This run uses the ASAP7 PDK with modified .lib files. The gates' delay, capacitance and power values were changed, so the results differ from those of the original ASAP7. The other PDK files (.lef, .gds, wire RC) are unchanged.

`src/rtl/axi_cfg_pkg.sv`:
```
// Shared types and constants for the AXI-style configuration register bank.
package axi_cfg_pkg;

  localparam int unsigned DATA_W = 64;
  localparam int unsigned STRB_W = DATA_W / 8;
  localparam int unsigned ADDR_W = 32;
  localparam int unsigned ID_W   = 4;
  localparam int unsigned LEN_W  = 8;
  localparam int unsigned IDX_W  = 2;

  localparam logic [1:0] RESP_OKAY   = 2'b00;
  localparam logic [1:0] RESP_SLVERR = 2'b10;

  localparam logic [IDX_W-1:0] REG_SRC  = 2'd0;
  localparam logic [IDX_W-1:0] REG_DST  = 2'd1;
  localparam logic [IDX_W-1:0] REG_LEN  = 2'd2;
  localparam logic [IDX_W-1:0] REG_CTRL = 2'd3;

  // Address channel payload, shared by aw and ar (44 bits).
  typedef struct packed {
    logic [LEN_W-1:0]  len;
    logic [ADDR_W-1:0] addr;
    logic [ID_W-1:0]   id;
  } aw_t;

  typedef aw_t ar_t;

  // Write data beat (73 bits).
  typedef struct packed {
    logic [STRB_W-1:0] strb;
    logic              last;
    logic [DATA_W-1:0] data;
  } w_t;

  // Write response (6 bits).
  typedef struct packed {
    logic [1:0]      resp;
    logic [ID_W-1:0] id;
  } b_t;

  // Read data beat (71 bits).
  typedef struct packed {
    logic              last;
    logic [1:0]        resp;
    logic [DATA_W-1:0] data;
    logic [ID_W-1:0]   id;
  } r_t;

endpackage

```
`src/rtl/axi_cfg_decode.sv`:
```
// Address/length decode shared by the read and write state machines.
module axi_cfg_decode
  import axi_cfg_pkg::*;
#(
  parameter int unsigned NUM_REGS    = 4,
  parameter int unsigned STRIDE_LOG2 = 7
) (
  input  logic [ADDR_W-1:0] i_addr,
  input  logic [LEN_W-1:0]  i_len,
  output logic [IDX_W-1:0]  o_idx,
  output logic              o_err
);

  logic w_hit;

  // Aligned to the register stride and inside the bank.
  assign w_hit = (i_addr[STRIDE_LOG2-1:0] == '0) &&
                 ((i_addr >> STRIDE_LOG2) < ADDR_W'(NUM_REGS));
  assign o_idx = i_addr[STRIDE_LOG2 +: IDX_W];
  // Only single-beat accesses to a valid register are legal.
  assign o_err = !w_hit || (i_len != '0);

endmodule

```
`src/rtl/axi_cfg_regs.sv`:
```
// Configuration register bank for the DMA datapath behind AXI-style aw/w/b and ar/r channels.
// Registers src/dst/len drive cfg_* directly; a write of bit0 to ctrl pulses cfg_start and
// raises busy until done_in.
module axi_cfg_regs
  import axi_cfg_pkg::*;
#(
  parameter int unsigned NUM_REGS    = 4,
  parameter int unsigned STRIDE_LOG2 = 7
) (
  input  logic          clk,
  input  logic          rst_bar,
  input  logic [43:0]   w_slave0_aw_dat,
  input  logic          w_slave0_aw_vld,
  output logic          w_slave0_aw_rdy,
  input  logic [72:0]   w_slave0_w_dat,
  input  logic          w_slave0_w_vld,
  output logic          w_slave0_w_rdy,
  output logic [5:0]    w_slave0_b_dat,
  output logic          w_slave0_b_vld,
  input  logic          w_slave0_b_rdy,
  input  logic [43:0]   r_slave0_ar_dat,
  input  logic          r_slave0_ar_vld,
  output logic          r_slave0_ar_rdy,
  output logic [70:0]   r_slave0_r_dat,
  output logic          r_slave0_r_vld,
  input  logic          r_slave0_r_rdy,
  output logic [63:0]   cfg_src_addr,
  output logic [63:0]   cfg_dst_addr,
  output logic [63:0]   cfg_len,
  output logic          cfg_start,
  input  logic          done_in
);

  localparam int unsigned DATA_REGS = 3;

  localparam logic [1:0] ST_WI = 2'd0;
  localparam logic [1:0] ST_WD = 2'd1;
  localparam logic [1:0] ST_WB = 2'd2;
  localparam logic       ST_RI = 1'b0;
  localparam logic       ST_RD = 1'b1;

  aw_t w_aw;
  ar_t w_ar;
  w_t  w_w;
  b_t  w_b;
  r_t  w_r;

  assign w_aw = w_slave0_aw_dat;
  assign w_ar = r_slave0_ar_dat;
  assign w_w  = w_slave0_w_dat;

  // Write side state
  logic [1:0]        r_wstate;
  logic [ID_W-1:0]   r_wid;
  logic [IDX_W-1:0]  r_widx;
  logic [LEN_W-1:0]  r_wlen;
  logic [LEN_W-1:0]  r_wcnt;
  logic              r_werr;

  // Read side state
  logic              r_rstate;
  logic [ID_W-1:0]   r_rid;
  logic [LEN_W-1:0]  r_rlen;
  logic [LEN_W-1:0]  r_rcnt;
  logic              r_rerr;
  logic [DATA_W-1:0] r_rdata;

  // Register bank and control
  logic [DATA_W-1:0] r_regs [DATA_REGS];
  logic              r_start;
  logic              r_busy;

  logic [IDX_W-1:0]  w_wr_idx;
  logic              w_wr_err;
  logic [IDX_W-1:0]  w_rd_idx;
  logic              w_rd_err;
  logic [DATA_W-1:0] w_rd_val;
  logic              w_beat;
  logic              w_final;
  logic              w_err_nxt;
  logic              w_commit;
  logic              w_start_set;
  logic              w_rlast;

  axi_cfg_decode #(
    .NUM_REGS    (NUM_REGS),
    .STRIDE_LOG2 (STRIDE_LOG2)
  ) u_wr_dec (
    .i_addr (w_aw.addr),
    .i_len  (w_aw.len),
    .o_idx  (w_wr_idx),
    .o_err  (w_wr_err)
  );

  axi_cfg_decode #(
    .NUM_REGS    (NUM_REGS),
    .STRIDE_LOG2 (STRIDE_LOG2)
  ) u_rd_dec (
    .i_addr (w_ar.addr),
    .i_len  (w_ar.len),
    .o_idx  (w_rd_idx),
    .o_err  (w_rd_err)
  );

  // Ready is held low while reset is asserted even though the FSM sits in idle.
  assign w_slave0_aw_rdy = (r_wstate == ST_WI) && rst_bar;
  assign w_slave0_w_rdy  = (r_wstate == ST_WD);
  assign w_slave0_b_vld  = (r_wstate == ST_WB);
  assign r_slave0_ar_rdy = (r_rstate == ST_RI) && rst_bar;
  assign r_slave0_r_vld  = (r_rstate == ST_RD);

  assign w_beat  = w_slave0_w_vld && w_slave0_w_rdy;
  assign w_final = (r_wcnt == r_wlen);
  // last must coincide with the final beat; a mismatch either way is an error.
  assign w_err_nxt   = r_werr || (w_w.last != w_final);
  assign w_commit    = w_beat && !w_err_nxt;
  assign w_start_set = w_commit && (r_widx == REG_CTRL) && w_w.strb[0] && w_w.data[0];

  assign w_b.resp       = r_werr ? RESP_SLVERR : RESP_OKAY;
  assign w_b.id         = r_wid;
  assign w_slave0_b_dat = w_b;

  assign w_rlast        = (r_rcnt == r_rlen);
  assign w_r.last       = w_rlast;
  assign w_r.resp       = r_rerr ? RESP_SLVERR : RESP_OKAY;
  assign w_r.data       = r_rdata;
  assign w_r.id         = r_rid;
  assign r_slave0_r_dat = w_r;

  assign cfg_src_addr = r_regs[REG_SRC];
  assign cfg_dst_addr = r_regs[REG_DST];
  assign cfg_len      = r_regs[REG_LEN];
  assign cfg_start    = r_start;

  // Read mux; ctrl reads back only the busy flag.
  always_comb begin
    w_rd_val = '0;
    case (w_rd_idx)
      REG_SRC:  w_rd_val = r_regs[REG_SRC];
      REG_DST:  w_rd_val = r_regs[REG_DST];
      REG_LEN:  w_rd_val = r_regs[REG_LEN];
      REG_CTRL: w_rd_val = {{(DATA_W-1){1'b0}}, r_busy};
      default:  w_rd_val = '0;
    endcase
  end

  // Write FSM: address, data beats, response.
  always_ff @(posedge clk or negedge rst_bar) begin
    if (!rst_bar) begin
      r_wstate <= ST_WI;
      r_wid    <= '0;
      r_widx   <= '0;
      r_wlen   <= '0;
      r_wcnt   <= '0;
      r_werr   <= 1'b0;
    end else begin
      case (r_wstate)
        ST_WI: begin
          if (w_slave0_aw_vld) begin
            r_wstate <= ST_WD;
            r_wid    <= w_aw.id;
            r_widx   <= w_wr_idx;
            r_wlen   <= w_aw.len;
            r_wcnt   <= '0;
            r_werr   <= w_wr_err;
          end
        end
        ST_WD: begin
          if (w_beat) begin
            r_werr <= w_err_nxt;
            // Stop on count==len so len=255 never wraps the counter.
            if (w_final) r_wstate <= ST_WB;
            else         r_wcnt   <= r_wcnt + 8'd1;
          end
        end
        ST_WB: begin
          if (w_slave0_b_rdy) r_wstate <= ST_WI;
        end
        default: r_wstate <= ST_WI;
      endcase
    end
  end

  // Byte-lane update of src/dst/len on a clean write beat.
  always_ff @(posedge clk or negedge rst_bar) begin
    if (!rst_bar) begin
      for (int j = 0; j < DATA_REGS; j++) r_regs[j] <= '0;
    end else if (w_commit) begin
      for (int j = 0; j < DATA_REGS; j++) begin
        if (r_widx == IDX_W'(j)) begin
          for (int k = 0; k < STRB_W; k++) begin
            if (w_w.strb[k]) r_regs[j][8*k +: 8] <= w_w.data[8*k +: 8];
          end
        end
      end
    end
  end

  // Start pulse and busy flag; a start in the same cycle as done_in keeps busy set.
  always_ff @(posedge clk or negedge rst_bar) begin
    if (!rst_bar) begin
      r_start <= 1'b0;
      r_busy  <= 1'b0;
    end else begin
      r_start <= w_start_set;
      if (w_start_set)  r_busy <= 1'b1;
      else if (done_in) r_busy <= 1'b0;
    end
  end

  // Read FSM: capture on ar, then replay the captured value for len+1 beats.
  always_ff @(posedge clk or negedge rst_bar) begin
    if (!rst_bar) begin
      r_rstate <= ST_RI;
      r_rid    <= '0;
      r_rlen   <= '0;
      r_rcnt   <= '0;
      r_rerr   <= 1'b0;
      r_rdata  <= '0;
    end else begin
      case (r_rstate)
        ST_RI: begin
          if (r_slave0_ar_vld) begin
            r_rstate <= ST_RD;
            r_rid    <= w_ar.id;
            r_rlen   <= w_ar.len;
            r_rcnt   <= '0;
            r_rerr   <= w_rd_err;
            r_rdata  <= w_rd_err ? '0 : w_rd_val;
          end
        end
        ST_RD: begin
          if (r_slave0_r_rdy) begin
            if (w_rlast) r_rstate <= ST_RI;
            else         r_rcnt   <= r_rcnt + 8'd1;
          end
        end
        default: r_rstate <= ST_RI;
      endcase
    end
  end

endmodule

```
`config.mk`:
```
export PLATFORM = asap7
export DESIGN_NAME = axi_cfg_regs
export DESIGN_NICKNAME = d
export VERILOG_FILES = /design/src/rtl/axi_cfg_pkg.sv /design/src/rtl/axi_cfg_decode.sv /design/src/rtl/axi_cfg_regs.sv
export SDC_FILE = /design/constraint.sdc
export NUM_CORES = 1
export LEC_CHECK = 0
export BUFFER_PORTS_ARGS = -buffer_cell BUFx2_ASAP7_75t_R
export CORE_MARGIN = 1.5
export CORE_UTILIZATION = 60
export CORNER = WC
export DETAILED_ROUTE_END_ITERATION = 10
export PLACE_DENSITY = 0.88
export SETUP_SLACK_MARGIN = 20.0
export SLEW_MARGIN = 20
export SYNTH_ARGS = -nofsm -noshare
export SYNTH_HDL_FRONTEND = slang
export SYNTH_SLANG_ARGS = --single-unit
export WC_NLDM_LIB_FILES = /design/modified/asap7sc7p5t_AO_RVT_SS_nldm_211120.lib /design/modified/asap7sc7p5t_INVBUF_RVT_SS_nldm_220122.lib /design/modified/asap7sc7p5t_OA_RVT_SS_nldm_211120.lib /design/modified/asap7sc7p5t_SIMPLE_RVT_SS_nldm_211120.lib /design/modified/asap7sc7p5t_SEQ_RVT_SS_nldm_220123.lib
```
`constraint.sdc`:
```
# times in ps, capacitances in fF
create_clock -name clk -period 870 [get_ports clk]
set_input_delay 87 -clock clk [delete_from_list [all_inputs] [get_ports clk]]
set_output_delay 87 -clock clk [all_outputs]
set_load 5 [all_outputs]
```
`asap7_excerpts/config.mk`:
```
# Some lines of asap7/config.mk
# A value set with ?= is a default, which the design's own settings replace.
export DONT_USE_CELLS          = *x1p*_ASAP7* *xp*_ASAP7*
export DONT_USE_CELLS          += SDF* ICG*
export IO_PLACER_H             ?= M4
export IO_PLACER_V             ?= M5
export MIN_ROUTING_LAYER       ?= M2
export MIN_CLK_ROUTING_LAYER   ?= M4
export MAX_ROUTING_LAYER       ?= M7
```
`asap7_excerpts/tech.lef`:
```
# Some lines of asap7/lef/asap7_tech_1x_201209.lef
LAYER M2
  TYPE ROUTING ;
  DIRECTION HORIZONTAL ;
  WIDTH 0.018 ;
  PITCH 0.045 0.036 ;
END M2
LAYER M3
  TYPE ROUTING ;
  DIRECTION VERTICAL ;
  PITCH 0.036 ;
  WIDTH 0.018 ;
END M3
LAYER M4
  TYPE ROUTING ;
  DIRECTION HORIZONTAL ;
  PITCH 0.048 ;
  WIDTH 0.024 ;
END M4
LAYER M5
  TYPE ROUTING ;
  DIRECTION VERTICAL ;
  PITCH 0.048 ;
  WIDTH 0.024 ;
END M5
LAYER M6
  TYPE ROUTING ;
  DIRECTION HORIZONTAL ;
  PITCH 0.064 ;
  WIDTH 0.032 ;
END M6
LAYER M7
  TYPE ROUTING ;
  DIRECTION VERTICAL ;
  PITCH 0.064 ;
  WIDTH 0.032 ;
  TYPE ROUTING ;
  DIRECTION VERTICAL ;
END M7
# Some lines of asap7/lef/asap7sc7p5t_28_R_1x_220121a.lef
SITE asap7sc7p5t
  CLASS CORE ;
  SIZE 0.054 BY 0.270 ;
END asap7sc7p5t
```
`asap7_excerpts/setRC.tcl`:
```
# Some lines of asap7/setRC.tcl
# kohm/um and fF/um, for estimates until the routed wires are extracted.
set_layer_rc -layer M2 -resistance 4.62311E-02 -capacitance 1.84542E-01
set_layer_rc -layer M3 -resistance 3.63251E-02 -capacitance 1.53955E-01
set_layer_rc -layer M4 -resistance 2.03083E-02 -capacitance 1.89434E-01
set_layer_rc -layer M5 -resistance 1.93005E-02 -capacitance 1.71593E-01
set_layer_rc -layer M6 -resistance 1.18619E-02 -capacitance 1.76146E-01
set_layer_rc -layer M7 -resistance 1.25311E-02 -capacitance 1.47030E-01
set_wire_rc -signal -resistance 3.23151E-02 -capacitance 1.73323E-01
set_wire_rc -clock -resistance 5.13971E-02 -capacitance 1.44549E-01
```
`asap7_excerpts/modified/cells.lib`:
```
/* modified .lib (not the original values) */
/* Excerpt of the modified library that the flow read. Cells: for some kinds of gate, the type with
   the most instances after synthesis of run 1. Some cells of the worst setup path after layout of
   run 1 are included. Delay tables are given for some arcs of that path, cut to the rows and
   columns near its slews and loads. Where several tables fit an arc's edges, the slowest sets its
   delay; tables that set no delay on this path are left out. Further tables are examples, with
   their first few index points only. Units and nominal conditions, the same in each file, are given
   once. Everything else is left out. */
/* /design/modified/asap7sc7p5t_AO_RVT_SS_nldm_211120.lib (modified) */
library (asap7sc7p5t_AO_RVT_SS_nldm_211120) {
  delay_model : table_lookup;
  capacitive_load_unit (1,ff);
  leakage_power_unit : "1pW";
  time_unit : "1ps";
  voltage_unit : "1V";
  input_threshold_pct_fall : 50;
  input_threshold_pct_rise : 50;
  nom_voltage : 0.63;
  output_threshold_pct_fall : 50;
  output_threshold_pct_rise : 50;
  slew_lower_threshold_pct_fall : 10;
  slew_lower_threshold_pct_rise : 10;
  slew_upper_threshold_pct_fall : 90;
  slew_upper_threshold_pct_rise : 90;
  lu_table_template (delay_template_7x7_x1) {
    variable_1 : input_net_transition;
    variable_2 : total_output_net_capacitance;
  }
  cell (AO21x1_ASAP7_75t_R) {
    area : 0.08748;
    leakage_power () {
      value : 1962.55;
    }
    pin (Y) {
      direction : output;
      function : "(A1 * A2) + (B)";
      timing () {
        related_pin : "A1";
        timing_sense : positive_unate;
        timing_type : combinational;
        cell_rise (delay_template_7x7_x1) {
          index_1 ("5, 10");
          index_2 ("0.72, 1.44");
          values ( \
            "19.1337, 23.2052", \
            "20.1128, 24.1868" \
          );
        }
      }
    }
    pin (A1) {
      direction : input;
      capacitance : 0.488781;
    }
    pin (A2) {
      direction : input;
      capacitance : 0.501839;
    }
    pin (B) {
      direction : input;
      capacitance : 0.502684;
    }
  }
}
/* /design/modified/asap7sc7p5t_INVBUF_RVT_SS_nldm_220122.lib (modified) */
library (asap7sc7p5t_INVBUF_RVT_SS_nldm_211120) {
  lu_table_template (delay_template_7x7_x1) {
    variable_1 : input_net_transition;
    variable_2 : total_output_net_capacitance;
  }
  cell (BUFx2_ASAP7_75t_R) {
    area : 0.0729;
    leakage_power () {
      value : 2979.72;
    }
    pin (Y) {
      direction : output;
      function : "A";
      timing () {
        related_pin : "A";
        timing_sense : positive_unate;
        timing_type : combinational;
        cell_rise (delay_template_7x7_x1) {
          index_1 ("80, 160, 320");
          index_2 ("5.76, 11.52, 23.04");
          values ( \
            "57.7919, 75.2177, 109.524", \
            "71.2256, 88.7564, 123.056", \
            "90.0619, 107.361, 141.69" \
          );
        }
      }
    }
    pin (A) {
      direction : input;
      capacitance : 0.582475;
    }
  }
  cell (INVx1_ASAP7_75t_R) {
    area : 0.04374;
    leakage_power () {
      value : 1732.54;
    }
    pin (Y) {
      direction : output;
      function : "!A";
      timing () {
        related_pin : "A";
        timing_sense : negative_unate;
        timing_type : combinational;
        cell_rise (delay_template_7x7_x1) {
          index_1 ("5, 10");
          index_2 ("0.72, 1.44, 2.88");
          values ( \
            "8.2469, 12.1373, 19.8193", \
            "9.71556, 13.6328, 21.3236" \
          );
        }
      }
    }
    pin (A) {
      direction : input;
      capacitance : 0.61928;
    }
  }
}
/* /design/modified/asap7sc7p5t_OA_RVT_SS_nldm_211120.lib (modified) */
library (asap7sc7p5t_OA_RVT_SS_nldm_211120) {
  lu_table_template (delay_template_7x7_x1) {
    variable_1 : input_net_transition;
    variable_2 : total_output_net_capacitance;
  }
  power_lut_template (power_template_7x7_x1) {
    variable_1 : input_transition_time;
    variable_2 : total_output_net_capacitance;
  }
  cell (OA21x2_ASAP7_75t_R) {
    area : 0.10206;
    leakage_power () {
      value : 5515.45;
    }
    pin (Y) {
      direction : output;
      function : "(A1 * B) + (A2 * B)";
      timing () {
        related_pin : "A2";
        timing_sense : positive_unate;
        timing_type : combinational;
        cell_fall (delay_template_7x7_x1) {
          index_1 ("80, 160");
          index_2 ("1.44, 2.88, 5.76");
          values ( \
            "64.2173, 70.3992, 80.4951", \
            "79.7003, 86.2631, 96.6567" \
          );
        }
      }
      internal_power () {
        related_pin : "B";
        when : "(!A1 * A2)";
        rise_power (power_template_7x7_x1) {
          index_1 ("5, 10");
          index_2 ("1.44, 2.88, 5.76");
          values ( \
            "0.174821, 0.1825, 0.189655", \
            "0.172375, 0.179784, 0.187062" \
          );
        }
      }
    }
    pin (A1) {
      direction : input;
      capacitance : 0.625866;
    }
    pin (A2) {
      direction : input;
      capacitance : 0.662367;
    }
    pin (B) {
      direction : input;
      capacitance : 0.648562;
    }
  }
}
/* /design/modified/asap7sc7p5t_SIMPLE_RVT_SS_nldm_211120.lib (modified) */
library (asap7sc7p5t_SIMPLE_RVT_SS_nldm_211120) {
  lu_table_template (delay_template_7x7_x1) {
    variable_1 : input_net_transition;
    variable_2 : total_output_net_capacitance;
  }
  power_lut_template (power_template_7x7_x1) {
    variable_1 : input_transition_time;
    variable_2 : total_output_net_capacitance;
  }
  cell (AND2x2_ASAP7_75t_R) {
    area : 0.08748;
    leakage_power () {
      value : 3997.47;
    }
    pin (Y) {
      direction : output;
      function : "(A * B)";
    }
    pin (A) {
      direction : input;
      capacitance : 0.375897;
    }
    pin (B) {
      direction : input;
      capacitance : 0.411926;
    }
  }
  cell (AND4x1_ASAP7_75t_R) {
    area : 0.10206;
    pin (Y) {
      direction : output;
      function : "(A * B * C * D)";
      timing () {
        related_pin : "D";
        timing_sense : positive_unate;
        timing_type : combinational;
        cell_rise (delay_template_7x7_x1) {
          index_1 ("10, 20, 40");
          index_2 ("5.76, 11.52");
          values ( \
            "61.2015, 89.1757", \
            "62.6242, 90.6045", \
            "65.0977, 93.0727" \
          );
        }
      }
    }
    pin (A) {
      direction : input;
      capacitance : 0.464571;
    }
    pin (B) {
      direction : input;
      capacitance : 0.42919;
    }
    pin (C) {
      direction : input;
      capacitance : 0.42614;
    }
    pin (D) {
      direction : input;
      capacitance : 0.442244;
    }
  }
  cell (AND5x1_ASAP7_75t_R) {
    area : 0.11664;
    pin (Y) {
      direction : output;
      function : "(A * B * C * D * E)";
      timing () {
        related_pin : "B";
        timing_sense : positive_unate;
        timing_type : combinational;
        cell_rise (delay_template_7x7_x1) {
          index_1 ("80, 160");
          index_2 ("5.76, 11.52, 23.04");
          values ( \
            "77.9535, 106.297, 161.758", \
            "88.0298, 116.783, 172.418" \
          );
        }
      }
    }
    pin (A) {
      direction : input;
      capacitance : 0.40406;
    }
    pin (B) {
      direction : input;
      capacitance : 0.363792;
    }
    pin (C) {
      direction : input;
      capacitance : 0.36268;
    }
    pin (D) {
      direction : input;
      capacitance : 0.362438;
    }
    pin (E) {
      direction : input;
      capacitance : 0.394375;
    }
  }
  cell (NAND2x1_ASAP7_75t_R) {
    area : 0.08748;
    leakage_power () {
      value : 2121.39;
    }
    pin (Y) {
      direction : output;
      function : "(!A) + (!B)";
      timing () {
        related_pin : "A";
        timing_sense : negative_unate;
        timing_type : combinational;
        cell_rise (delay_template_7x7_x1) {
          index_1 ("5, 10, 20");
          index_2 ("0.72, 1.44, 2.88");
          values ( \
            "19.6251, 25.8479, 38.0314", \
            "21.7807, 28.057, 40.291", \
            "26.4189, 32.657, 44.8915" \
          );
        }
      }
    }
    pin (A) {
      direction : input;
      capacitance : 0.804662;
    }
    pin (B) {
      direction : input;
      capacitance : 0.804266;
    }
  }
  cell (NOR2x1_ASAP7_75t_R) {
    area : 0.08748;
    leakage_power () {
      value : 2623.91;
    }
    pin (Y) {
      direction : output;
      function : "(!A * !B)";
    }
    pin (A) {
      direction : input;
      capacitance : 1.08124;
    }
    pin (B) {
      direction : input;
      capacitance : 1.099;
    }
  }
  cell (NOR2x2_ASAP7_75t_R) {
    area : 0.1458;
    pin (Y) {
      direction : output;
      function : "(!A * !B)";
      timing () {
        related_pin : "B";
        timing_sense : negative_unate;
        timing_type : combinational;
        cell_fall (delay_template_7x7_x1) {
          index_1 ("80, 160, 320");
          index_2 ("5.76, 11.52");
          values ( \
            "59.1351, 80.6007", \
            "81.7392, 111.419", \
            "113.455, 153.943" \
          );
        }
      }
    }
    pin (A) {
      direction : input;
      capacitance : 2.08165;
    }
    pin (B) {
      direction : input;
      capacitance : 2.2163;
    }
  }
  cell (OR3x1_ASAP7_75t_R) {
    area : 0.08748;
    leakage_power () {
      value : 2655.85;
    }
    pin (Y) {
      direction : output;
      function : "(A) + (B) + (C)";
      timing () {
        related_pin : "A";
        timing_sense : positive_unate;
        timing_type : combinational;
        cell_rise (delay_template_7x7_x1) {
          index_1 ("5, 10");
          index_2 ("0.72, 1.44, 2.88");
          values ( \
            "16.9407, 21.2324, 29.4562", \
            "18.4765, 22.7893, 31.0518" \
          );
        }
      }
      internal_power () {
        related_pin : "C";
        rise_power (power_template_7x7_x1) {
          index_1 ("5, 10");
          index_2 ("0.72, 1.44, 2.88");
          values ( \
            "0.124422, 0.128885, 0.132405", \
            "0.121935, 0.126399, 0.130156" \
          );
        }
      }
    }
    pin (A) {
      direction : input;
      capacitance : 0.587622;
    }
    pin (B) {
      direction : input;
      capacitance : 0.546666;
    }
    pin (C) {
      direction : input;
      capacitance : 0.547224;
    }
  }
  cell (TIEHIx1_ASAP7_75t_R) {
    area : 0.04374;
    leakage_power () {
      value : 1.33165;
    }
    pin (H) {
      direction : output;
      function : "1";
    }
  }
  cell (XNOR2x2_ASAP7_75t_R) {
    area : 0.16038;
    leakage_power () {
      value : 8429.5;
    }
    pin (Y) {
      direction : output;
      function : "(A * B) + (!A * !B)";
      timing () {
        related_pin : "A";
        timing_sense : negative_unate;
        timing_type : combinational;
        when : "!B";
        cell_rise (delay_template_7x7_x1) {
          index_1 ("40, 80");
          index_2 ("1.44, 2.88");
          values ( \
            "56.0673, 61.7328", \
            "63.1774, 68.7765" \
          );
        }
      }
    }
    pin (A) {
      direction : input;
      capacitance : 0.811972;
    }
    pin (B) {
      direction : input;
      capacitance : 0.772912;
    }
  }
}
/* /design/modified/asap7sc7p5t_SEQ_RVT_SS_nldm_220123.lib (modified) */
library (asap7sc7p5t_SEQ_RVT_SS_nldm_220123) {
  lu_table_template (delay_template_7x7) {
    variable_1 : input_net_transition;
    variable_2 : total_output_net_capacitance;
  }
  power_lut_template (passive_power_template_7x1) {
    variable_1 : input_transition_time;
  }
  cell (DFFASRHQNx1_ASAP7_75t_R) {
    area : 0.37908;
    leakage_power () {
      value : 4805.27;
    }
    pin (QN) {
      direction : output;
      function : "IQN";
      timing () {
        related_pin : "CLK";
        timing_sense : non_unate;
        timing_type : rising_edge;
        cell_fall (delay_template_7x7) {
          index_1 ("10, 20, 40");
          index_2 ("2.88, 5.76, 11.52, 23.04");
          values ( \
            "84.6, 101.029, 127.19, 173.664", \
            "87.5464, 103.982, 130.128, 176.654", \
            "93.0776, 109.502, 135.676, 182.186" \
          );
        }
      }
    }
    pin (CLK) {
      direction : input;
      capacitance : 0.551157;
      internal_power () {
        when : "(!D * !RESETN * !SETN * !QN)";
        rise_power (passive_power_template_7x1) {
          index_1 ("5, 10");
          values ( \
            "0.256844, 0.254942" \
          );
        }
      }
    }
    pin (D) {
      direction : input;
      capacitance : 0.67032;
    }
    pin (RESETN) {
      direction : input;
      capacitance : 0.894112;
    }
    pin (SETN) {
      direction : input;
      capacitance : 1.30354;
    }
    ff (IQN,IQNN) {
      clear : "!SETN";
      clocked_on : "CLK";
      next_state : "!D";
      preset : "!RESETN";
    }
  }
}
```
Results with the modified .lib:
* The excerpt's cells in the synthesized netlist of run 1
Cells by type:
- DFFASRHQNx1 | number 305, total area 115.619 um2
- INVx1 | number 294, total area 12.860 um2
- OR3x1 | number 198, total area 17.321 um2
- OA21x2 | number 196, total area 20.004 um2
- AO21x1 | number 106, total area 9.273 um2
- AND2x2 | number 91, total area 7.961 um2
- BUFx2 | number 80, total area 5.832 um2
- NOR2x1 | number 28, total area 2.449 um2
- AND4x1 | number 25, total area 2.552 um2
- NOR2x2 | number 24, total area 3.499 um2
- XNOR2x2 | number 18, total area 2.887 um2
- NAND2x1 | number 11, total area 0.962 um2
- AND5x1 | number 5, total area 0.583 um2
- TIEHIx1 | number 1, total area 0.044 um2
- other types (20) | number 273, total area 37.981 um2
- all cells | number 1655, total area 239.826 um2

* Worst setup path after layout of run 1, arc by arc
With extracted wires. A load is pins plus wire; the timer also models wire resistance, so a delay can differ from the table's value at that load.
Start of the path: path type flip-flop to flip-flop, clock arrival at the launching flip-flop 136.8 ps
Arc by arc:
- DFFASRHQNx1 | arc CLK -> QN, edges rise -> fall, input wire delay 0.0 ps, slew at the input 22.9 ps, fanout 6, load capacitance 5.93 fF, arc delay 105.1 ps
- XNOR2x2 | arc A -> Y, edges fall -> rise, input wire delay 1.2 ps, slew at the input 73.0 ps, fanout 1, load capacitance 0.52 fF, arc delay 58.3 ps
- AND4x1 | arc D -> Y, edges rise -> rise, input wire delay 0.0 ps, slew at the input 16.5 ps, fanout 12, load capacitance 10.22 fF, arc delay 81.9 ps
- BUFx2 | arc A -> Y, edges rise -> rise, input wire delay 4.0 ps, slew at the input 122.6 ps, fanout 15, load capacitance 14.05 fF, arc delay 88.7 ps
- AND5x1 | arc B -> Y, edges rise -> rise, input wire delay 3.1 ps, slew at the input 104.2 ps, fanout 9, load capacitance 8.81 fF, arc delay 95.1 ps
- NOR2x2 | arc B -> Y, edges rise -> fall, input wire delay 0.9 ps, slew at the input 108.5 ps, fanout 8, load capacitance 7.34 fF, arc delay 73.4 ps
- OA21x2 | arc A2 -> Y, edges fall -> fall, input wire delay 1.2 ps, slew at the input 81.0 ps, fanout 1, load capacitance 0.97 fF, arc delay 62.4 ps
At the end point: data arrival time 712.3 ps, data required time 994.6 ps, setup slack 282.3 ps

Results with the modified .lib:
==> results.md, run 1 <==
* Status: finished, final reports clean
* Final Hold Viols at 0
* CTS max path bufs at 3
* Critical path endpoint: cfg_dst_addr[48]
* N_diodes at 0
* Top sig layer: M6
* Kind of critical path: reg2reg
* Worst-skew pair later-pin latency at 137 ps
* Post-synthesis sequential area ratio at 48.2%
* Top cell type by total area after synthesis: DFFASRHQNx1
* Post-route DRC at 0
* CP peak stage delay at 105 ps
* FF-to-FF Start: r_wcnt[3]
* Crit Reg-Reg Endpoint: cfg_dst_addr[48]
* Slew headroom at 23.5%
* WL/cell at 2.66 µm
* Static leakage at 5880 nW
* Cells along the critical path: XNOR2x2 -> AND4x1 -> BUFx2 -> AND5x1 -> NOR2x2 -> OA21x2
* DP HPWL at 5090 µm
* Post-synth cell types at 34
* Fin area at 301 µm²
* CP Data Required Time at 995 ps
* Peak Freq at 1700 MHz
* Critical path startpoint category: register
* Area of the core at 394 µm²
* Worst-Margin Slew at 245 ps
* Power per cell area at 5130 mW/mm²
* Period utilization at 67.6%
* Synthesized area per cell at 0.145 µm²
* Input/output buffers at 441
* Grt ovf at 0
* Pin count of the biggest net entering global routing at 77
* Clk root buf: BUFx4
* Worst hold slack at 13.6 ps
* R2r worst-path depth at 6
* Final Max Tran Viols at 0
* First-pass GRT wire length at 10,500 µm
* Synthesized cell area at 240 µm²
* Final Critical Period at 588 ps
* Final setup violating endpoints at 0
* Synth Instances at 1,655
* M3 WL at 3510 µm
* Full die area at 529 µm²
* Worst VDD drop at 1930 µV
* Antenna Violating Nets Remaining at 0
* Synthesis-stage register bit count at 305
* M4 WL at 1230 µm
* Most common cell in the netlist: DFFASRHQNx1
* Most frequent cells after synthesis: 305 x DFFASRHQNx1, 294 x INVx1, 198 x OR3x1
* Worst setup path startpoint: r_wcnt[3]
* Final #Nets at 2,652
* IO Count at 444
* Ys async rst share at 100%
* Synth Flop Type: DFFASRHQNx1
* DP Cell Count at 2,461
* Final WL at 7040 µm
* RSZ-0062 raised after global routing: false
* Layout area overhead at 25.6%
* Share of cells above drive strength 1 at 41.5%
* Synth warnings at 1
* Vias per cell at 7.73
* Standard-cell rows at 73
* CTS tree: done
* Fin Clk Skew at 9.48 ps
* FF-to-FF setup slack at 282 ps
* Crit path capture type: register
* Die Wd at 23.0 µm
* DR vias at 20,500
* Die Y at 23.0 µm
* Post-synth top area share at 48.2%
* Clock Sinks at 305
* Min-Delay Path Class: in2reg
* Max-cap violations at 0
* Setup total negative slack at 0 ps
* Via count of the first global-routing pass at 18,800
* CTS HTree Levels at 2
* Critical Path Fanout Max at 15
* Critical path's slowest cell: DFFASRHQNx1
* CTS buffer count at 38
* First drt pass iteration count at 4
* Fin cells at 2,650
* M2 WL at 1950 µm
* GRT Total Usage at 15.5%
* Clk slew on worst S/H paths at 23 ps
* Placed Area at 282 µm²
* Routability congestion estimate at 0.614
* Worst Path Arrival at 712 ps
* Top post-synthesis cells by area: DFFASRHQNx1 48%, OA21x2 8.3%, OR3x1 7.2%
* Iter 0 DRT Violations at 454
* Initial Util at 60.9%
[report_power, final]
| part | switching (mW) | internal (mW) | total, mW |
|---|---|---|---|
| registers | 0.0604 | 0.421 | 0.482 |
| clock network | 0.134 | 0.216 | 0.350 |
| logic | 0.343 | 0.364 | 0.712 |
| total | 0.538 | 1.00 | 1.54 |
[per-stage QoR]
| stage | util (%) | setup WS (ps) | total power, mW |
|---|---|---|---|
| floorplan | - | 403 | 1.02 |
| global placement | 71.6 | 277 | 1.17 |
| detailed placement | 71.6 | 268 | 1.18 |
| CTS | 76.1 | 291 | 1.53 |
| global route | 76.5 | 272 | 1.58 |
| finish | 76.5 | 282 | 1.54 |
[kinds of logic (layout without fill, tap and decap cells)]
group / count (synthesis) / after routing / share of synthesized area, %
compound gates: 468 / 468 / 21.5
xor+xnor: 26 / 26 / 1.75
buf+inv: 398 / 942 / 9.23
flops: 305 / 305 / 48.2
other cells: 2 / 307 / 0.0365
simple gates: 456 / 456 / 19.3
[what timing repair did]
item / in CTS / in global routing
setup buffers: 0 / 0
hold buffers: 120 / 1
endpoints found under the hold margin: 260 / 1
[critical path: cells and delay by family, from the launching register on]
kind            cells  cell delay [ps]
buf+inv             1               89
compound gates      1               62
simple gates        3              250
flops               1              105
xor+xnor            1               58
[cell type report]
type	count	area [µm²]
sequential	305	116
multi-input combinational	950	102
fill	1782	92.7
timing repair buffer	587	44.3
tie	307	13.4
inverter	294	12.9
clock buffer	59	8.47
tap	146	4.26
clock inverter	2	0.160
[layer usage]
metal  global-route usage, %  vias up
M1                         -     6966
M2                      32.7    10800
M3                      32.9     2358
M4                      5.68      369
M5                      4.53        4
M6                         0        0
M7                         0        -
[worst min-delay path by stage]
stage	start	to	depth (start not counted)
3_3_place_gp	r_rerr	r_rerr	1
4_1_cts	done_in	r_busy	4
3_5_place_dp	r_rerr	r_rerr	1
2_1_floorplan	r_rerr	r_rerr	1
5_1_grt	r_slave0_r_rdy	r_slave0_r_vld	4
6_report	r_slave0_r_rdy	r_slave0_r_vld	4
[registers in the layout, summed over array words and instances (netlist names), 2 cells and up]
name,flops
cfg_dst_addr,64
cfg_len,64
cfg_src_addr,64
r_rcnt,8
r_rdata,64
r_rid,4
r_rlen,8
r_wcnt,8
r_wid,4
r_widx,2
r_wlen,8
r_wstate,2
[cells in the final DEF (no fill, tap or decap), types with 11 or more instances in the layout]
cell           n
TIEHIx1      305
OA21x2       196
AND4x1        25
BUFx8         38
OR4x1         15
AND5x2        19
AO21x1       106
NAND2x1       11
AND2x2        91
INVx1        293
AND3x1        25
OA211x2       29
DFFASRHQNx1  305
XNOR2x2       18
NOR2x2        24
OR3x1        198
OAI22x1       63
AO22x1        64
BUFx2        577
NOR2x1        28
Power figures use the tool's default switching activity.
==> inputs of run 2 (changes only) <==
- CORE_UTILIZATION: 60 -> 50
- PLACE_DENSITY: 0.88 -> 0.79
- clock period: 870 -> 540 ps (I/O delays scaled with it)
Results with the modified .lib:
==> run 2 against run 1 <==
Setup slack worse by 250 ps. Worst hold slack worse by 12 ps. Total power is 59% higher. First-iteration DRC count is 2.4% higher. Sequential share of layout area is 0.51 points lower. Clock skew is 3.6 ps higher. Count of clock-buffer cells in the layout is 35 lower. Cell count is 2.0% higher. Wire length is 0.34% lower. Largest power group unchanged.
==> results.md, run 2 (same netlist as run 1, synthesis figures left out) <==
* Post-route setup slack at 33.9 ps (was 282 ps)
* Full die area at 620 µm² (was 529 µm²)
* Die Wd at 24.9 µm (was 23.0 µm)
* Final Critical Period at 506 ps (was 588 ps)
* Commonest non-fill, non-tap cell in the layout: BUFx2 (unchanged)
* Critical path startpoint category: register (unchanged)
* Pint at 1.57 mW (was 1.00 mW)
* Area of the core at 472 µm² (was 394 µm²)
* Clk slew on worst S/H paths at 25 ps (was 23 ps)
* CTS tree: done (unchanged)
* Critical path's slowest cell: OR4x1 (was DFFASRHQNx1)
* Levels on crit path at 5 (was 6)
* Status: finished, final reports clean (unchanged)
* Min-Delay Path Class: in2async (was in2reg)
* IO Count at 444 (unchanged)
* Via count of the first global-routing pass at 18,200 (was 18,800)
* RSZ-0062 raised after global routing: false (unchanged)
* Fin Clk Skew at 13.1 ps (was 9.48 ps)
* WP buf/inv at 0 (was 1)
* Final WL at 7010 µm (was 7040 µm)
* First drt pass iteration count at 4 (unchanged)
* R2r worst-path depth at 5 (was 6)
* CP Data Required Time at 635 ps (was 995 ps)
* CP peak stage delay at 105 ps (about the same)
* Share of cells above drive strength 1 at 42.3% (was 41.5%)
* Sequential Power Share at 31.5% (was 31.2%)
* Fin area at 305 µm² (was 301 µm²)
* Worst setup path startpoint: r_wcnt[3] (unchanged)
* Peak Freq at 1980 MHz (was 1700 MHz)
* DP Cell Count at 2,494 (was 2,461)
* Worst-Margin Slew at 272 ps (was 245 ps)
* GRT Total Usage at 12.8% (was 15.5%)
* WL/cell at 2.60 µm (was 2.66 µm)
* Clk root buf: BUFx8 (was BUFx4)
* Max-cap violations at 0 (unchanged)
* Overall power at 2.45 mW (was 1.54 mW)
* CTS buffer count at 18 (was 38)
* Fin cells at 2,702 (was 2,650)
* Slew headroom at 14.9% (was 23.5%)
* Placed Area at 284 µm² (was 282 µm²)
* Worst VDD drop at 5930 µV (was 1930 µV)
* Cells along the critical path: XOR2x1 -> OR4x1 -> OA211x2 -> NOR2x2 -> OA21x2 (was XNOR2x2 -> AND4x1 -> BUFx2 -> AND5x1 -> NOR2x2 -> OA21x2)
* Period utilization at 93.7% (was 67.6%)
* Psw at 0.872 mW (was 0.538 mW)
* Critical path's top delay family: simple AND/OR/NAND/NOR gates (unchanged)
* CTS max path bufs at 3 (unchanged)
* Antenna Violating Nets Remaining at 0 (unchanged)
* Routability congestion estimate at 0.622 (was 0.614)
* Layout area overhead at 27.2% (was 25.6%)
* Initial Util at 50.8% (was 60.9%)
* Worst-skew pair later-pin latency at 124 ps (was 137 ps)
* Worst Path Arrival at 601 ps (was 712 ps)
* DR vias at 20,200 (was 20,500)
* Pin count of the biggest net entering global routing at 72 (was 77)
* Most frequent cells in the layout: 631 x BUFx2, 305 x DFFASRHQNx1, 305 x TIEHIx1 (was 577 x BUFx2, 305 x DFFASRHQNx1, 305 x TIEHIx1)
* Critical Path Fanout Max at 12 (was 15)
* Final #Nets at 2,699 (was 2,652)
* Clock Sinks at 305 (unchanged)
* Kind of critical path: reg2reg (unchanged)
* Static leakage at 6020 nW (was 5880 nW)
* FF-to-FF setup slack at 34 ps (was 282 ps)
* FF-to-FF Start: r_wcnt[3] (unchanged)
* Standard-cell rows at 80 (was 73)
* Final Max Tran Viols at 0 (unchanged)
* Clk pwr share at 21.1% (was 22.7%)
* Power per cell area at 8030 mW/mm² (was 5130 mW/mm²)
* Setup total negative slack at 0 ps (unchanged)
* Sw Share at 35.6% (was 34.8%)
* CTS HTree Levels at 1 (was 2)
* Grt ovf at 0 (unchanged)
* First-pass GRT wire length at 10,200 µm (was 10,500 µm)
* Final setup violating endpoints at 0 (unchanged)
* Final Hold Viols at 0 (unchanged)
* Post-route DRC at 0 (unchanged)
* Critical path endpoint: cfg_len[30] (was cfg_dst_addr[48])
* Die Y at 24.9 µm (was 23.0 µm)
* Crit Reg-Reg Endpoint: cfg_len[30] (was cfg_dst_addr[48])
* DP HPWL at 5090 µm (about the same)
* Vias per cell at 7.49 (was 7.73)
* Iter 0 DRT Violations at 465 (was 454)
* Worst hold slack at 1.97 ps (was 13.6 ps)
* Crit path capture type: register (unchanged)
* N_diodes at 0 (unchanged)
* Combinational power share at 47.5% (was 46.1%)
* Core Util, Final at 64.6% (was 76.5%)
* Input/output buffers at 441 (unchanged)
* Place WS at 12.5 ps (was 268 ps)
run 2: tightest hold or removal path, stage by stage:
cell and delay (ps):
BUFx2 19, BUFx8 33, BUFx8 52
run 2: power groups by stage:
| stage | Sequential [mW] | Clock, mW | Combinational (mW) |
|---|---|---|---|
| after floorplan | 0.765 | 0 | 0.874 |
| after global routing | 0.779 | 0.531 | 1.20 |
| after global placement | 0.778 | 0 | 1.11 |
| final | 0.772 | 0.516 | 1.16 |
| after detailed placement | 0.782 | 0 | 1.12 |
| after CTS | 0.771 | 0.516 | 1.14 |
run 2: how the worst min path moves through the flow:
stage                       endpoint  slack (ps)  cells after the start
finish              cfg_src_addr[59]           2                      3
global placement              r_rerr          66                      1
floorplan            cfg_dst_addr[0]          31                      0
global route        cfg_dst_addr[11]        0.02                      3
CTS                      cfg_len[10]         0.1                      3
detailed placement            r_rerr          70                      1
run 2: area by class of cell:
| class | instances | area, µm² |
|---|---|---|
| Fill cell | 2238 | 167 |
| Sequential cell | 305 | 116 |
| Multi-Input combinational cell | 952 | 102 |
| Timing Repair Buffer | 652 | 49.2 |
| Tie cell | 307 | 13.4 |
| Inverter | 294 | 12.9 |
| Clock buffer | 24 | 6.20 |
| Tap cell | 160 | 4.67 |
| Clock inverter | 8 | 0.962 |
run 2: metal layers:
| layer | part of all wire (%) | up-vias | track usage (%) | wire length [µm] |
|---|---|---|---|---|
| M1 | - | 7059 | - | - |
| M2 | 31 | 10900 | 28.3 | 2180 |
| M3 | 48 | 1950 | 26.7 | 3380 |
| M4 | 16 | 280 | 5.11 | 1150 |
| M5 | 4.4 | 2 | 2.99 | 309 |
| M6 | 0 | 0 | 0 | 0 |
| M7 | 0 | - | 0 | 0 |
run 2: repair_timing:
item / 4_1_cts / 5_1_grt
hold endpoints to repair: 256 / 21
setup buffers: 8 / 1
pin swaps: 9 / 6
hold buffers: 147 / 14
endpoints found under the setup margin: 70 / 114
gates cloned: 0 / 2
==> inputs of run 3 (changes only) <==
- REMOVE_ABC_BUFFERS: not set -> 1
Results with the modified .lib:
==> run 3 against run 2 <==
Count of clock-buffer cells in the layout is 1 lower. First-iteration DRC count shrank 18%. Non-clock buffer count rose by 43. Design area increased by 1.2%. Total power rose by 0.93%. Via count up 1.8%. Cell count rose by 1.6%. Maximum frequency down 1.2%. Critical path type unchanged. Sequential share of layout area decreased by 0.45 points. Setup slack got worse by 6.3 ps. Utilization is 0.77 points higher.
==> results.md, run 3 (same netlist as run 1, synthesis figures left out) <==
* Kind of critical path: reg2reg (unchanged)
* N_diodes at 0 (unchanged)
* Clk pwr share at 20.9% (was 21.1%)
* Min-Delay Path Class: in2reg (was in2async)
* Clk slew on worst S/H paths at 25 ps (about the same)
* Post-route DRC at 0 (unchanged)
* Routability congestion estimate at 0.570 (was 0.622)
* WL/cell at 2.67 µm (was 2.60 µm)
* Combinational power share at 47.9% (was 47.5%)
* Worst-Margin Slew at 243 ps (was 272 ps)
* Full die area at 620 µm² (unchanged)
* Clk root buf: BUFx8 (unchanged)
* Final #Nets at 2,743 (was 2,699)
* DR vias at 20,600 (was 20,200)
* Final WL at 7330 µm (was 7010 µm)
* DP Cell Count at 2,485 (was 2,494)
* Area of the core at 472 µm² (unchanged)
* Place WS at 11.2 ps (was 12.5 ps)
* Power per cell area at 8010 mW/mm² (was 8030 mW/mm²)
* Die Y at 24.9 µm (unchanged)
* CTS max path bufs at 3 (unchanged)
* Die Wd at 24.9 µm (unchanged)
* Period utilization at 94.9% (was 93.7%)
* Worst-skew pair later-pin latency at 126 ps (was 124 ps)
* M3 WL at 3520 µm (was 3380 µm)
* Most frequent cells in the layout: 679 x BUFx2, 305 x DFFASRHQNx1, 305 x TIEHIx1 (was 631 x BUFx2, 305 x DFFASRHQNx1, 305 x TIEHIx1)
* Cells along the critical path: XOR2x1 -> OR4x2 -> OA211x2 -> NOR2x2 -> OA21x2 (was XOR2x1 -> OR4x1 -> OA211x2 -> NOR2x2 -> OA21x2)
* Share of cells above drive strength 1 at 43.4% (was 42.3%)
* Sequential Power Share at 31.1% (was 31.5%)
* Standard-cell rows at 80 (unchanged)
* Worst VDD drop at 7590 µV (was 5930 µV)
* Critical path's top delay family: compound AO/OA/AOI/OAI gates (was simple AND/OR/NAND/NOR gates)
* Grt ovf at 0 (unchanged)
* CP peak stage delay at 106 ps (was 105 ps)
* CP Data Required Time at 639 ps (was 635 ps)
* Final Max Tran Viols at 0 (unchanged)
* Iter 0 DRT Violations at 382 (was 465)
* Sw Share at 36.0% (was 35.6%)
* Max-cap violations at 0 (unchanged)
* WP buf/inv at 0 (unchanged)
* Layout area overhead at 28.8% (was 27.2%)
* Static leakage at 6080 nW (was 6020 nW)
* CTS tree: done (unchanged)
* Critical Path Fanout Max at 13 (was 12)
* Final Critical Period at 512 ps (was 506 ps)
* Final Hold Viols at 0 (unchanged)
* Post-route setup slack at 27.6 ps (was 33.9 ps)
* Critical path startpoint category: register (unchanged)
* Pin count of the biggest net entering global routing at 92 (was 72)
* Psw at 0.890 mW (was 0.872 mW)
* Clock Sinks at 305 (unchanged)
* Input/output buffers at 441 (unchanged)
* Fin cells at 2,746 (was 2,702)
* RSZ-0062 raised after global routing: true (was false)
* First drt pass iteration count at 4 (unchanged)
* Setup total negative slack at 0 ps (unchanged)
* Fin area at 309 µm² (was 305 µm²)
* Via count of the first global-routing pass at 18,700 (was 18,200)
* Commonest non-fill, non-tap cell in the layout: BUFx2 (unchanged)
* Final setup violating endpoints at 0 (unchanged)
* M2 WL at 2240 µm (was 2180 µm)
* Crit path capture type: register (unchanged)
* Worst Path Arrival at 611 ps (was 601 ps)
* Placed Area at 284 µm² (about the same)
* Status: finished, final reports clean (unchanged)
* Peak Freq at 1950 MHz (was 1980 MHz)
* Slew headroom at 24.1% (was 14.9%)
* Vias per cell at 7.50 (was 7.49)
* IO Count at 444 (unchanged)
* Pint at 1.58 mW (was 1.57 mW)
* CTS buffer count at 19 (was 18)
* First-pass GRT wire length at 10,600 µm (was 10,200 µm)
* DP HPWL at 5140 µm (was 5090 µm)
* GRT Total Usage at 13.5% (was 12.8%)
* CTS HTree Levels at 1 (unchanged)
* Initial Util at 50.8% (unchanged)
* Critical path's slowest cell: DFFASRHQNx1 (was OR4x1)
* Antenna Violating Nets Remaining at 0 (unchanged)
* Fin Clk Skew at 15.8 ps (was 13.1 ps)
* M4 WL at 1180 µm (was 1150 µm)
==> run 3: what timing repair did <==
item / in CTS / in global routing
gates cloned: 1 / 1
hold buffers: 194 / 14
endpoints found under the setup margin: 129 / 145
pin swaps: 19 / 9
setup buffers: 15 / 1
hold endpoints to repair: 287 / 26
==> run 3: path summary, 6_finish.rpt <==
check                                         start          endpoint  slack (ps)  cells after the start
worst min-delay path            w_slave0_aw_dat[39]         r_wlen[3]           4                      4
min in group asynchronous                   rst_bar       r_rdata[58]           9                      3
worst max-delay path                      r_wcnt[0]  cfg_src_addr[61]          28                      5
worst min register to register               r_rerr            r_rerr          69                      1
max in group asynchronous                   rst_bar       cfg_len[28]         423                      3
worst max register to register            r_wcnt[0]  cfg_src_addr[61]          28                      5
==> run 3: tightest hold or removal path: cells and delay by family <==
| family | cells | cell delay, ps |
|---|---|---|
| AOI/OAI and AO/OA | 1 | 23 |
| buffers and inverters | 3 | 72 |
==> run 3: cell type report <==
| type | instances | area, µm² |
|---|---|---|
| clock buffer | 23 | 5.95 |
| timing repair buffer | 695 | 51.9 |
| inverter | 294 | 12.9 |
| multi-input combinational | 952 | 103 |
| clock inverter | 10 | 1.63 |
| sequential | 305 | 116 |
| tie | 307 | 13.4 |
| tap | 160 | 4.67 |
| fill | 2326 | 164 |
==> run 3: power groups by stage <==
stage	Sequential [mW]	Clock, mW	Combinational (mW)
2_1_floorplan	0.767	0	0.818
3_3_place_gp	0.776	0	1.12
3_5_place_dp	0.779	0	1.13
4_1_cts	0.769	0.518	1.17
5_1_grt	0.777	0.534	1.22
6_report	0.770	0.517	1.19
==> run 3: through the flow <==
stage                     power (mW)  hold WS [ps]  util (%)
after global routing            2.53        0.0222      65.4
final                           2.47          3.88      65.4
after floorplan                 1.59          31.4         -
after CTS                       2.45         0.126      64.9
after global placement          1.89          67.3      60.1
after detailed placement        1.91          69.9      60.1
==> run 3: routing by layer <==
metal  share of wire (%)  vias to the layer above  track usage (%)
M7                     0                        -                0
M1                     -                     7145                -
M2                    31                    11100             29.5
M4                    16                      319             4.90
M6                     0                        0                0
M5                   5.3                        0             4.19
M3                    48                     2020             27.8
